File: src/rtl/mem_arbiter.sv
// N-channel arbiter sharing one single-port synchronous memory among bus masters.
// Fixed-priority or round-robin grant, registered memory strobes, tagged read return.
module mem_arbiter #(
   parameter int unsigned P_chans      = 2,
   parameter int unsigned P_addr_bits  = 16,
   parameter int unsigned P_data_bits  = 8,
   parameter int unsigned P_rd_latency = 1,
   parameter bit          P_mode       = 1'b1
) (
   input  logic                             I_clock,
   input  logic                             I_reset,
   input  logic [P_chans-1:0]               I_req,
   input  logic [P_chans-1:0]               I_wren,
   input  logic [P_chans*P_addr_bits-1:0]   I_addr,
   input  logic [P_chans*P_data_bits-1:0]   I_wr_data,
   output logic [P_chans-1:0]               O_ack,
   output logic [P_chans-1:0]               O_rvalid,
   output logic [P_data_bits-1:0]           O_rd_data,
   output logic [P_addr_bits-1:0]           O_mem_addr,
   output logic                             O_mem_rden,
   output logic                             O_mem_wren,
   output logic [P_data_bits-1:0]           O_mem_data,
   input  logic [P_data_bits-1:0]           I_mem_data
);

   localparam int unsigned IdxW = (P_chans > 1) ? $clog2(P_chans) : 1;

   logic [P_chans-1:0]      eligible;
   logic                    gnt_valid;
   logic [IdxW-1:0]         gnt_idx;
   logic [IdxW-1:0]         cand_idx;
   int unsigned             cand;
   logic [IdxW-1:0]         ptr_q, ptr_d;
   logic [P_chans-1:0]      ack_d;
   logic [P_chans-1:0]      rvalid_d;
   // Channel index travelling alongside O_mem_rden; it seeds the tag pipeline.
   logic [IdxW-1:0]         gidx_q;
   logic [P_rd_latency-1:0] tag_vld_q;
   logic [IdxW-1:0]         tag_idx_q [P_rd_latency];

   always_comb begin
      // The channel acked this cycle sits out the next edge to avoid a double grant.
      eligible  = I_req & ~O_ack;
      gnt_valid = 1'b0;
      gnt_idx   = '0;
      cand      = 0;
      cand_idx  = '0;
      for (int unsigned i = 0; i < P_chans; i++) begin
         cand     = P_mode ? (32'(ptr_q) + i) % P_chans : i;
         cand_idx = IdxW'(cand);
         if (!gnt_valid && eligible[cand_idx]) begin
            gnt_valid = 1'b1;
            gnt_idx   = cand_idx;
         end
      end

      ack_d = '0;
      if (gnt_valid) begin
         ack_d[gnt_idx] = 1'b1;
      end

      ptr_d = ptr_q;
      if (gnt_valid) begin
         ptr_d = (gnt_idx == IdxW'(P_chans - 1)) ? '0 : gnt_idx + 1'b1;
      end

      rvalid_d = '0;
      if (tag_vld_q[P_rd_latency-1]) begin
         rvalid_d[tag_idx_q[P_rd_latency-1]] = 1'b1;
      end
   end

   always_ff @(posedge I_clock or negedge I_reset) begin
      if (!I_reset) begin
         O_ack      <= '0;
         O_rvalid   <= '0;
         O_rd_data  <= '0;
         O_mem_addr <= '0;
         O_mem_rden <= 1'b0;
         O_mem_wren <= 1'b0;
         O_mem_data <= '0;
         ptr_q      <= '0;
         gidx_q     <= '0;
         tag_vld_q  <= '0;
         for (int i = 0; i < P_rd_latency; i++) begin
            tag_idx_q[i] <= '0;
         end
      end else begin
         O_ack      <= ack_d;
         O_rvalid   <= rvalid_d;
         ptr_q      <= ptr_d;
         O_mem_rden <= gnt_valid & ~I_wren[gnt_idx];
         O_mem_wren <= gnt_valid & I_wren[gnt_idx];
         if (gnt_valid) begin
            O_mem_addr <= I_addr[32'(gnt_idx)*P_addr_bits +: P_addr_bits];
            O_mem_data <= I_wr_data[32'(gnt_idx)*P_data_bits +: P_data_bits];
            gidx_q     <= gnt_idx;
         end
         if (tag_vld_q[P_rd_latency-1]) begin
            O_rd_data <= I_mem_data;
         end
         tag_vld_q[0] <= O_mem_rden;
         tag_idx_q[0] <= gidx_q;
         for (int i = 1; i < P_rd_latency; i++) begin
            tag_vld_q[i] <= tag_vld_q[i-1];
            tag_idx_q[i] <= tag_idx_q[i-1];
         end
      end
   end

endmodule

File: config.mk
export PLATFORM = asap7
export DESIGN_NAME = mem_arbiter
export DESIGN_NICKNAME = d
export VERILOG_FILES = /design/src/rtl/mem_arbiter.sv
export SDC_FILE = /design/constraint.sdc
export NUM_CORES = 1
export LEC_CHECK = 0
export ABC_AREA = 1
export BUFFER_PORTS_ARGS = -buffer_cell BUFx2_ASAP7_75t_R
export CAP_MARGIN = 20
export CORE_MARGIN = 1.5
export CORE_UTILIZATION = 50
export CORNER = TC
export CTS_CLUSTER_DIAMETER = 50
export DETAILED_ROUTE_END_ITERATION = 7
export PLACE_DENSITY = 0.84
export SLEW_MARGIN = 20
export SYNTH_ARGS = -nofsm -noshare
export SYNTH_HDL_FRONTEND = slang
export SYNTH_SLANG_ARGS = --single-unit
File: constraint.sdc
# times in ps, capacitances in fF
create_clock -name I_clock -period 300 [get_ports I_clock]
set_input_delay 15 -clock I_clock [delete_from_list [all_inputs] [get_ports I_clock]]
set_output_delay 15 -clock I_clock [all_outputs]
set_load 0.5 [all_outputs]
After elaboration in Yosys (flattened, before gate mapping)
Cells that the tools add are included.
{"block": "classes", "add_sub_neg": 2, "n_lt_le_gt_ge": 6, "n_shift": 2, "n_mux": 17, "bitwise": 5, "n_reduce_logical": 4}
{"operator": "$shiftx 32x6->16", "n": 1}
{"operator": "$shiftx 16x5->8", "n": 1}
{"operator": "$mux 1", "n": 13}
{"operator": "$lt 1x2->1 const B", "n": 4}
{"operator": "$mux 2", "n": 2}
{"operator": "$logic_and 1x1->1", "n": 3}
{"operator": "$add 1x1->1 const B", "n": 2}
{"operator": "$and 1x1->1", "n": 2}
{"operator": "$and 2x2->2", "n": 1}
{"operator": "$demux 1 s1", "n": 2}
{"operator": "$ge 1x1->1 const B", "n": 2}
{"operator": "$not 2->2", "n": 1}
{"operator": "$logic_not 1->1", "n": 1}
{"operator": "$not 1->1", "n": 1}
{"block": "word_totals", "ff_bits": 42, "in_bits": 62, "out_inout_bits": 38, "elab_cells": 47}

Logic depth before layout (Yosys ltp)
Gate-level depths: netlist of run 1.
{"block": "depth", "ltp_word": 13, "mapped_depth": 6, "depth_no_buf": 4}

Least setup slack after synthesis of run 1
Ideal clock, no wire load.
{"block": "synth_path", "path_type": "register to register", "startpoint": "reg O_ack[1]", "endpoint": "reg O_mem_data[7]", "setup_ps": 28.5, "arrival_time_ps": 207.2, "required_time_ps": 271.5, "path_slack_ps": 64.3, "stages_incl_launch_ff": 6, "n_path_buf": 1, "synth_period_minus_slack_ps": 235.7, "cell_sequence": "DFFASRHQNx1 AND2x4 AOI21x1 BUFx12f NAND2x2 NAND3x2"}
{"block": "synth_between", "elab_chain_len": 9, "word_cells_on_any_way": 13, "classes_between": "1 x shift; 8 x mux; 2 x bitwise; 2 x reduce/logical"}
{"element": "from (decl)", "line_no": "16", "source": "output logic [P_chans-1:0] O_ack,"}
{"element": "from (signal assigned)", "line_no": "89", "source": "O_ack <= ack_d;"}
{"element": "$not 2->2 (*)", "line_no": "43", "source": "eligible = I_req & ~O_ack;"}
{"element": "$and 2x2->2 (*)", "line_no": "43"}
{"element": "$mux 1 (implied by the code) (2 in series)", "line_no": "51", "source": "if (!gnt_valid && eligible[cand_idx]) begin"}
{"element": "$mux 1", "line_no": "51"}
{"element": "$logic_not 1->1", "line_no": "51"}
{"element": "$logic_and 1x1->1", "line_no": "51"}
{"element": "$mux 1", "line_no": "51"}
{"element": "$shiftx 16x5->8", "line_no": "96", "source": "O_mem_data <= I_wr_data[32'(gnt_idx)*P_data_bits +: P_data_bits];"}
{"element": "to (signal assigned)", "line_no": "96"}
{"element": "to (decl)", "line_no": "22", "source": "output logic [P_data_bits-1:0] O_mem_data,"}
Mark *: on every way between the ends. The rest lies on a longest branch, timed or not. The select of a mux whose other input is x is not followed.
A chain may end at the register's enable or synchronous reset.

Worst setup path after layout of run 1
{"block": "layout_path", "startpoint": "reg O_ack[1]", "endpoint": "reg O_mem_wren"}
{"block": "layout_between", "elab_chain_len": 11, "word_cells_on_any_way": 15, "classes_between": "10 x mux; 3 x bitwise; 2 x reduce/logical"}
{"element": "$not 2->2 (*)", "line_no": "43"}
{"element": "$and 2x2->2 (*)", "line_no": "43"}
{"element": "$mux 1 (implied by the code) (2 in series)", "line_no": "51"}
{"element": "$mux 1", "line_no": "51"}
{"element": "$logic_not 1->1", "line_no": "51"}
{"element": "$logic_and 1x1->1", "line_no": "51"}
{"element": "$mux 1", "line_no": "51"}
{"element": "$mux 1 (implied by the code) (2 in series)", "line_no": "93", "source": "O_mem_wren <= gnt_valid & I_wren[gnt_idx];"}
{"element": "$and 1x1->1 (*)", "line_no": "93"}
{"element": "to (signal assigned)", "line_no": "93"}
{"element": "to (decl)", "line_no": "21", "source": "output logic O_mem_wren,"}
Marks and branches as above.

==> run_results.csv, run 1 <==
group,metric,value,unit
worst_setup_path,worst_setup_path_start_kind,"flip-flop",
pwr,power_density,9590,nW/um^2
synthesis,synth_cell_types,19,
finish,final_layout_size_suffix_gt1_share,56.3,%
place,dp_hpwl,597,microns
synthesis,ys_seq_area_share,41.7,%
hold_path,hp-start,"I_wr_data[10]",
pwr,ir_drop,2800,uV
clock_network,h-tree-depth,2,
detailed_routing,drt-total-wl,885,microns
worst_setup_path,cp_max_fo,28,
clock_network,cts.sinks,42,
detailed_routing,num_vias,2852,
clock_network,clockRootBuffer,"BUFx2",
hold_path,hold_depth,4,
timing,period_minus_slack,281,ps
detailed_routing,drc_errors,0,
place,placed_cell_area,48.2,sq um
global_route,grt_overflow_total,0,
global_route,grt_pass1_wl,1.42,mm
global_route,grt_max_degree,43,
detailed_routing,wl_m3,444,microns
finish,area_growth,48.5,%
floorplanning,die_y,11.7,microns
detailed_routing,ant_nets,0,
hold_path,holdPathEnd,"O_mem_data[2]$_DFFE_PN0P_",
worst_setup_path,required,343,ps
clock_network,path_clk_slew,38,ps
timing,setup_viol,0,
clock_network,cts_inserted_buffers,5,
worst_setup_path,max_stage_delay,78,ps
worst_setup_path,crit_chain,"AND2x4, BUFx3, NAND2x1, NAND2x1, AOI21x1, BUFx2",
worst_setup_path,crit_type,"reg -> reg",
global_route,gr-max-usage-layer,"M3",
global_route,grt.total_usage,8.05,%
floorplanning,rows,31,
floorplanning,fp.dieArea,138,sq um
detailed_routing,via_per_inst,5.32,
timing,fmax,3550,MHz
synthesis,synth_seq_cells,42,
global_route,grt_pass1_vias,2989,
global_route,m2_usage,15.2,%
synthesis,postSynthAreaPerCell,0.169,sq um
place,gp_congestion,0.532,
timing,slew_violations,0,
synthesis,synthCells,226,
timing,holdWs,2.19,ps
timing,max_slew_margin,42.5,%
finish,nNetsFinal,535,
place,numPortBuffers,99,
synthesis,synth_warnings,1,
status,outcome,"complete, no violations",
clock_network,clock_latency,54,ps
worst_setup_path,rr_worst_depth,6,
global_route,grt_use_m4,2.67,%
synthesis,syn-cell-area,38.2,sq um
global_route,grt_use_m3,17.3,%
floorplanning,initial_core_util,52.5,%
timing,tightest_slew,184,ps
floorplanning,coreArea,72.8,sq um
worst_setup_path,r2r_slack,19,ps
pwr,finalPower,544,uW
detailed_routing,m2_length,284,microns
clock_network,cts_tree,"built",
timing,min_period_over_period,93.8,%
place,post-place-cells,423,
worst_setup_path,end_kind,"flip-flop",
clock_network,post-cts-setup-buffers,0,
floorplanning,ios,100,
detailed_routing,wl_per_cell,1.65,microns
floorplanning,die_x,11.7,microns
finish,final_cells,536,
finish,final_cell_area,56.7,sq um
worst_setup_path,worstSetupStartpoint,"O_ack[1]$_DFF_PN0_",
worst_setup_path,cp.arrival,324,ps
timing,setup_tns,0,ps
flow_run,maxCapViolations,0,
detailed_routing,m4_length,87,microns
worst_setup_path,r2r-start,"O_ack[1]$_DFF_PN0_",
timing,rsz0062_at_grt,"no",
finish,diodes,0,
clock_network,ctsResizeCount,0,
worst_setup_path,cp_slowest_cell,"DFFASRHQNx1",
worst_setup_path,cp_common_cell,"NAND2x1",
detailed_routing,drt_first_pass_iters,2,
detailed_routing,drt_iter0_drc,81,
timing,skew,4.95,ps
hold_path,hold_path.class,"in -> reg",
worst_setup_path,r2r_end,"O_mem_wren$_DFF_PN0_",
clock_network,cts_max_path_buffers,2,
timing,hold_viol_final,0,
pwr,p_leak,0.0371,uW
-- worst max-delay path: cells and delay by family, from the launching register on --
kind            cells  cell delay (ps)
simple gates        3               88
flops               1               78
buf+inv             2               66
compound gates      1               13
-- flip-flops by register name (all words and copies together) (netlist names) --
register and count:
tag_idx_q 1, O_ack 2, O_rd_data 8, tag_vld_q 1
gidx_q 1, O_mem_addr 16, ptr_q 1, O_mem_wren 1
O_mem_rden 1, O_mem_data 8, O_rvalid 2
-- cells in the mapped netlist --
cell type | instances | share of area [%]
AND2x4 | 1 | 0.38
AO21x1 | 2 | 0.46
AO21x2 | 1 | 0.27
AOI21x1 | 3 | 0.92
AOI22x1 | 1 | 0.38
BUFx12f | 2 | 1.4
BUFx2 | 3 | 0.57
BUFx3 | 3 | 0.69
BUFx4f | 3 | 0.92
BUFx6f | 1 | 0.38
DFFASRHQNx1 | 42 | 42
INVx1 | 43 | 4.9
NAND2x1 | 40 | 9.2
NAND2x2 | 19 | 7.3
NAND3x1 | 32 | 13
NAND3x2 | 19 | 15
NOR2x1 | 2 | 0.46
OA21x2 | 8 | 2.1
TIEHIx1 | 1 | 0.11
-- where the power goes --
part	leakage [uW]	internal (uW)	switching, uW
sequential	0.00731	182	19.2
combinational	0.0287	121	121
clock	0.00103	46.3	54.6
-- kinds of logic (layout without fill, tap and decap cells) --
family / count (synthesis) / after routing / synth area share [%]
buffers and inverters: 55 / 262 / 8.85
flip-flops: 42 / 42 / 41.7
other: 1 / 42 / 0.115
AO/OA/AOI/OAI: 15 / 15 / 4.16
AND/OR/NAND/NOR: 113 / 113 / 45.2
-- what timing repair did --
action                                  CTS  global route
hold buffers                            100             5
endpoints found under the setup margin    0             0
endpoints found under the hold margin    77             5
-- worst max path at each step --
stage,endpoint,cells after the start
detailed placement,O_mem_addr[2]$_DFFE_PN0P_,4
floorplan,O_mem_data[7]$_DFFE_PN0P_,5
global route,O_mem_wren$_DFF_PN0_,6
finish,O_mem_wren$_DFF_PN0_,6
global placement,O_mem_wren$_DFF_PN0_,5
CTS,O_mem_addr[2]$_DFFE_PN0P_,5
-- per-layer routing --
| metal | share of wire [%] | up-vias |
|---|---|---|
| M1 | - | 1121 |
| M2 | 32 | 1494 |
| M3 | 50 | 180 |
| M4 | 9.8 | 57 |
| M5 | 7.8 | 0 |
| M6 | 0 | 0 |
| M7 | 0 | - |
-- per-stage QoR --
stage               util (%)  worst slack (ps)
finish                  78.0              18.6
global placement        66.3              54.0
global route            78.0              12.3
detailed placement      66.3              50.3
floorplan                  -              64.3
CTS                     77.5              29.3
-- cell usage in the layout, fill, tap and decap left out, types with 5 or more instances in the layout --
| master | Yosys | routed |
|---|---|---|
| BUFx2 | 3 | 209 |
| BUFx3 | 3 | 5 |
| DFFASRHQNx1 | 42 | 42 |
| INVx1 | 43 | 43 |
| NAND2x1 | 40 | 40 |
| NAND2x2 | 19 | 19 |
| NAND3x1 | 32 | 32 |
| NAND3x2 | 19 | 19 |
| OA21x2 | 8 | 8 |
| TIEHIx1 | 1 | 42 |
-- layout make-up --
type / instances / area, sq um
Clock buffer: 7 / 0.773
Clock inverter: 1 / 0.0729
Fill cell: 325 / 16.0
Inverter: 43 / 1.88
Multi-Input combinational cell: 128 / 18.9
Sequential cell: 42 / 15.9
Tap cell: 62 / 1.81
Tie cell: 42 / 1.84
Timing Repair Buffer: 211 / 15.6
Note: power is estimated with default switching activity, not from simulation.
==> run 2, diff against run 1 <==
==> constraint.sdc (replaced) <==
# times in ps, capacitances in fF
create_clock -name I_clock -period 350 [get_ports I_clock]
set_input_delay 17.5 -clock I_clock [delete_from_list [all_inputs] [get_ports I_clock]]
set_output_delay 17.5 -clock I_clock [all_outputs]
set_load 0.5 [all_outputs]
==> run 2 against run 1 <==
Compared with the run above:
- cell count down 1.1%
- fmax grew 0.90%
- clock power fell by 13%
- register-to-register slack better by 53 ps
- critical path depth fell by 1
- sequential power down 14%
- setup slack better by 53 ps
- clock-buffer cell count is the same
- combinational power decreased by 15%
- first-iteration DRC count fell by 57%
- die area unchanged
- sequential cell count stayed put
- largest cell class unchanged
==> run_results.csv, run 2 (synthesized netlist as in run 1, its figures left out) <==
group,metric,value,unit
worst_setup_path,cp.arrival,320,ps
worst_setup_path,cp_slowest_cell,"DFFASRHQNx1",
worst_setup_path,end_kind,"flip-flop",
finish,regMostFlops,"O_mem_addr",
pwr,ir_drop,2560,uV
status,outcome,"complete, no violations",
detailed_routing,drt-total-wl,885,microns
timing,period_minus_slack,279,ps
timing,min_period_over_period,79.7,%
global_route,grt.total_usage,8.03,%
detailed_routing,num_vias,2878,
global_route,grt_pass1_vias,3055,
global_route,grt_pass1_wl,1.42,mm
timing,max_slew_margin,40.9,%
timing,slew_violations,0,
timing,setup_tns,0,ps
worst_setup_path,crit_family,"simple AND/OR/NAND/NOR gates",
worst_setup_path,crit_chain,"NAND3x2, BUFx10, NAND3x1, NAND3x2, BUFx2",
clock_network,path_clk_slew,41,ps
clock_network,post-cts-setup-buffers,0,
clock_network,clockRootBuffer,"BUFx2",
worst_setup_path,max_stage_delay,94,ps
floorplanning,initial_core_util,52.5,%
worst_setup_path,worstSetupStartpoint,"O_ack[0]$_DFF_PN0_",
floorplanning,coreArea,72.8,sq um
floorplanning,die_y,11.7,microns
global_route,grt_overflow_total,0,
timing,hold_viol_final,0,
timing,fmax,3590,MHz
finish,nNetsFinal,529,
worst_setup_path,r2r-start,"O_ack[0]$_DFF_PN0_",
floorplanning,ios,100,
timing,rsz0062_at_grt,"no",
flow_run,maxCapViolations,0,
clock_network,clock_latency,55,ps
pwr,p_leak,0.0367,uW
finish,final_cell_mix,"BUFx2, INVx1, DFFASRHQNx1, TIEHIx1, NAND2x1",
clock_network,ctsResizeCount,0,
timing,tightest_slew,189,ps
detailed_routing,drt_iter0_drc,35,
worst_setup_path,crit_buf_inv,2,
global_route,grt_max_degree,43,
timing,setup_viol,0,
hold_path,hp-start,"I_addr[27]",
hold_path,hold_path.class,"in -> reg",
timing,holdWs,1.89,ps
worst_setup_path,crit_type,"reg -> reg",
finish,final_layout_size_suffix_gt1_share,55.8,%
worst_setup_path,worst_setup_path_start_kind,"flip-flop",
worst_setup_path,cp_common_cell,"NAND3x2",
detailed_routing,ant_nets,0,
clock_network,cts_inserted_buffers,5,
finish,area_growth,47.5,%
finish,final_common_cell,"BUFx2",
place,placed_cell_area,48.2,sq um
timing,skew,5.31,ps
floorplanning,fp.dieArea,138,sq um
place,gp_congestion,0.520,
place,dp_hpwl,584,microns
detailed_routing,drc_errors,0,
finish,top_regs,"O_mem_addr x16, O_mem_data x8, O_rd_data x8",
floorplanning,rows,31,
clock_network,h-tree-depth,2,
finish,final_cell_area,56.4,sq um
pwr,power_density,8270,nW/um^2
detailed_routing,wl_per_cell,1.67,microns
detailed_routing,drt_first_pass_iters,2,
finish,largest_reg_flops,16,
clock_network,cts_tree,"built",
floorplanning,die_x,11.7,microns
worst_setup_path,required,391,ps
finish,diodes,0,
detailed_routing,via_per_inst,5.43,
worst_setup_path,cp_max_fo,19,
place,numPortBuffers,99,
clock_network,cts_max_path_buffers,2,
clock_network,cts.sinks,42,
-- run 2: cell type report --
class / instances / area, sq um
Clock buffer: 7 / 0.773
Clock inverter: 1 / 0.0729
Fill cell: 333 / 16.4
Inverter: 43 / 1.88
Multi-Input combinational cell: 128 / 18.9
Sequential cell: 42 / 15.9
Tap cell: 62 / 1.81
Tie cell: 42 / 1.84
Timing Repair Buffer: 205 / 15.2
-- run 2: worst paths after layout --
kind | end | slack [ps] | cells after the start
min in group asynchronous | O_mem_data[0]$_DFFE_PN0P_ | 4 | 2
max in group asynchronous | O_mem_data[3]$_DFFE_PN0P_ | 300 | 2
setup reg to reg | O_mem_addr[10]$_DFFE_PN0P_ | 71 | 5
setup / recovery | O_mem_addr[10]$_DFFE_PN0P_ | 71 | 5
hold / removal | O_mem_addr[11]$_DFFE_PN0P_ | 2 | 4
hold reg to reg | tag_vld_q$_DFF_PN0_ | 45 | 1
-- run 2: timing repair --
action	4_1_cts	5_1_grt
endpoints found under the hold margin	77	1
setup endpoints to repair	0	0
hold buffers	99	1
-- run 2: where the power goes --
part | internal [uW] | switching (uW) | total, uW
Sequential | 156 | 16.4 | 173
Clock | 39.7 | 48.1 | 87.8
Combinational | 103 | 103 | 206
Total | 299 | 167 | 466
-- run 2: per-stage QoR --
step / total power [uW] / std cells / setup slack, ps / utilization [%]
floorplan: 297 / 267 / 114 / -
detailed placement: 350 / 422 / 90.8 / 66.3
global route: 484 / 530 / 62.8 / 77.4
global placement: 348 / 422 / 94.3 / 66.3
CTS: 466 / 529 / 73.2 / 77.3
finish: 466 / 530 / 71.1 / 77.4
-- run 2: routing by layer --
metal / track usage [%] / up-vias / wire (microns)
M3: 17.9 / 174 / 464
M2: 15.1 / 1536 / 282
M6: 0 / 0 / 0
M5: 3.63 / 0 / 63
M4: 2.41 / 59 / 76
M1: - / 1109 / -
M7: 0 / - / 0
-- run 2: worst register-to-register path: stages, from the launching register on --
cell and delay [ps]:
DFFASRHQNx1 94, NAND3x2 59, BUFx10 50, NAND3x1 25
NAND3x2 18, BUFx2 20
==> run 3, diff against run 2 <==
==> constraint.sdc (replaced) <==
# times in ps, capacitances in fF
create_clock -name I_clock -period 260 [get_ports I_clock]
set_input_delay 13 -clock I_clock [delete_from_list [all_inputs] [get_ports I_clock]]
set_output_delay 13 -clock I_clock [all_outputs]
set_load 0.5 [all_outputs]
==> run 3 against run 2 <==
Compared with the run above:
- first-iteration DRC count fell by 5.7%
- design area rose by 3.4%
- clock power rose by 32%
- clock skew rose by 1.3 ps
- clock-buffer cell count did not move
- register-to-register slack got worse by 60 ps
- critical path depth did not move
- utilization rose by 2.6 points
- worst hold slack got worse by 1.3 ps
- combinational power rose by 42%
- critical endpoint is now O_mem_addr[0]$_DFFE_PN0P_
==> run_results.csv, run 3 (synthesized netlist as in run 1, its figures left out) <==
group,metric,value,unit
timing,fmax,4020,MHz
pwr,p_leak,0.0392,uW
timing,hold_viol_final,0,
clock_network,clock_latency,56,ps
global_route,grt_max_degree,43,
finish,finish.utilization,80.1,%
detailed_routing,drt_first_pass_iters,4,
clock_network,cts_inserted_buffers,5,
floorplanning,ios,100,
clock_network,cts_max_path_buffers,2,
finish,multi_input_comb_area,18.9,sq um
timing,period_minus_slack,249,ps
detailed_routing,drt_iter0_drc,33,
finish,final_common_cell,"BUFx2",
detailed_routing,drc_errors,0,
flow_run,maxCapViolations,0,
detailed_routing,num_vias,2966,
worst_setup_path,cp.arrival,290,ps
timing,slew_violations,0,
detailed_routing,drt-total-wl,898,microns
worst_setup_path,required,301,ps
detailed_routing,wl_m3,469,microns
finish,diodes,0,
finish,area_growth,52.5,%
finish,final_layout_size_suffix_gt1_share,57.8,%
worst_setup_path,r2r_slack,11,ps
clock_network,clockRootBuffer,"BUFx2",
floorplanning,die_y,11.7,microns
global_route,grt_pass1_vias,3085,
place,dp_hpwl,610,microns
place,post-place-cells,427,
clock_network,h-tree-depth,2,
global_route,grt_overflow_total,0,
detailed_routing,m2_length,273,microns
floorplanning,rows,31,
floorplanning,initial_core_util,52.5,%
place,numPortBuffers,99,
finish,register_area,15.9,sq um
status,outcome,"complete, no violations",
finish,top_regs,"O_mem_addr x16, O_mem_data x8, O_rd_data x8",
worst_setup_path,worst_setup_path_start_kind,"flip-flop",
floorplanning,die_x,11.7,microns
pwr,ir_drop,3330,uV
timing,tightest_slew,193,ps
detailed_routing,m4_length,86,microns
finish,nNetsFinal,552,
pwr,power_density,11000,nW/um^2
timing,max_slew_margin,39.5,%
worst_setup_path,end_kind,"flip-flop",
finish,final_cell_mix,"BUFx2, INVx1, DFFASRHQNx1, TIEHIx1, NAND2x1",
finish,final_cells,553,
timing,skew,6.64,ps
clock_network,cts_tree,"built",
finish,largest_reg_flops,16,
worst_setup_path,cp_max_fo,17,
timing,setup_tns,0,ps
hold_path,hold_path.class,"in -> async",
floorplanning,coreArea,72.8,sq um
detailed_routing,via_per_inst,5.36,
detailed_routing,ant_nets,0,
place,gp_congestion,0.510,
worst_setup_path,crit_type,"reg -> reg",
timing,rsz0062_at_grt,"no",
clock_network,path_clk_slew,38,ps
clock_network,cts.sinks,42,
timing,setup_viol,0,
floorplanning,fp.dieArea,138,sq um
global_route,grt.total_usage,7.81,%
timing,min_period_over_period,95.7,%
finish,regMostFlops,"O_mem_addr",
finish,fill_cells,347,
detailed_routing,wl_per_cell,1.62,microns
global_route,grt_pass1_wl,1.39,mm
[run 3: cell type report]
type,instances,share of cell area (%)
Sequential cell,42,27.3
Inverter,43,3.23
Timing Repair Buffer,228,29.4
Clock buffer,7,1.33
Tap cell,62,3.10
Tie cell,42,3.15
Clock inverter,1,0.125
Multi-Input combinational cell,128,32.4
[run 3: where the power goes]
part	internal, uW	total [uW]	switching (uW)
sequential	211	229	18.7
clock	53.4	116	63.1
combinational	148	293	145
total	412	639	227
[run 3: timing repair]
| action | CTS | global route |
|---|---|---|
| hold buffers | 101 | 12 |
| resized for setup | 0 | 1 |
| setup endpoints to repair | 0 | 18 |
| endpoints found under the hold margin | 77 | 12 |
| setup buffers | 0 | 5 |
[run 3: worst paths after layout]
check	start	endpoint	cells after the start
hold reg to reg	O_mem_rden$_DFF_PN0_	tag_vld_q$_DFF_PN0_	1
max in group asynchronous	I_reset	O_mem_addr[5]$_DFFE_PN0P_	2
hold / removal	I_reset	O_mem_data[0]$_DFFE_PN0P_	2
min in group I_clock	I_wren[1]	O_mem_rden$_DFF_PN0_	5
setup / recovery	O_ack[0]$_DFF_PN0_	O_mem_addr[0]$_DFFE_PN0P_	5
setup reg to reg	O_ack[0]$_DFF_PN0_	O_mem_addr[0]$_DFFE_PN0P_	5
[run 3: metal layers]
metal | track usage, % | part of all wire, %
M3 | 17.0 | 52
M2 | 14.4 | 30
M5 | 3.84 | 7.8
M7 | 0 | 0
M4 | 2.82 | 9.6
M6 | 0 | 0
[run 3: through the flow]
stage / instance area, sq um / hold WS [ps] / power, uW / setup WS [ps]
after floorplan: 40.0 / -8.16 / 400 / 24.3
after global placement: 48.7 / 38.6 / 474 / 26.0
after detailed placement: 48.7 / 39.4 / 477 / 22.2
after CTS: 56.9 / -2.32 / 631 / 4.97
after global routing: 58.3 / -0.932 / 662 / 3.10
final: 58.3 / 0.627 / 639 / 11.3
[run 3: worst max-delay path, stage by stage, from the launching register on]
cell and delay [ps]:
DFFASRHQNx1 92, AOI22x1 32, BUFx4f 42, NAND2x1 24, NAND3x2 22, BUFx2 21
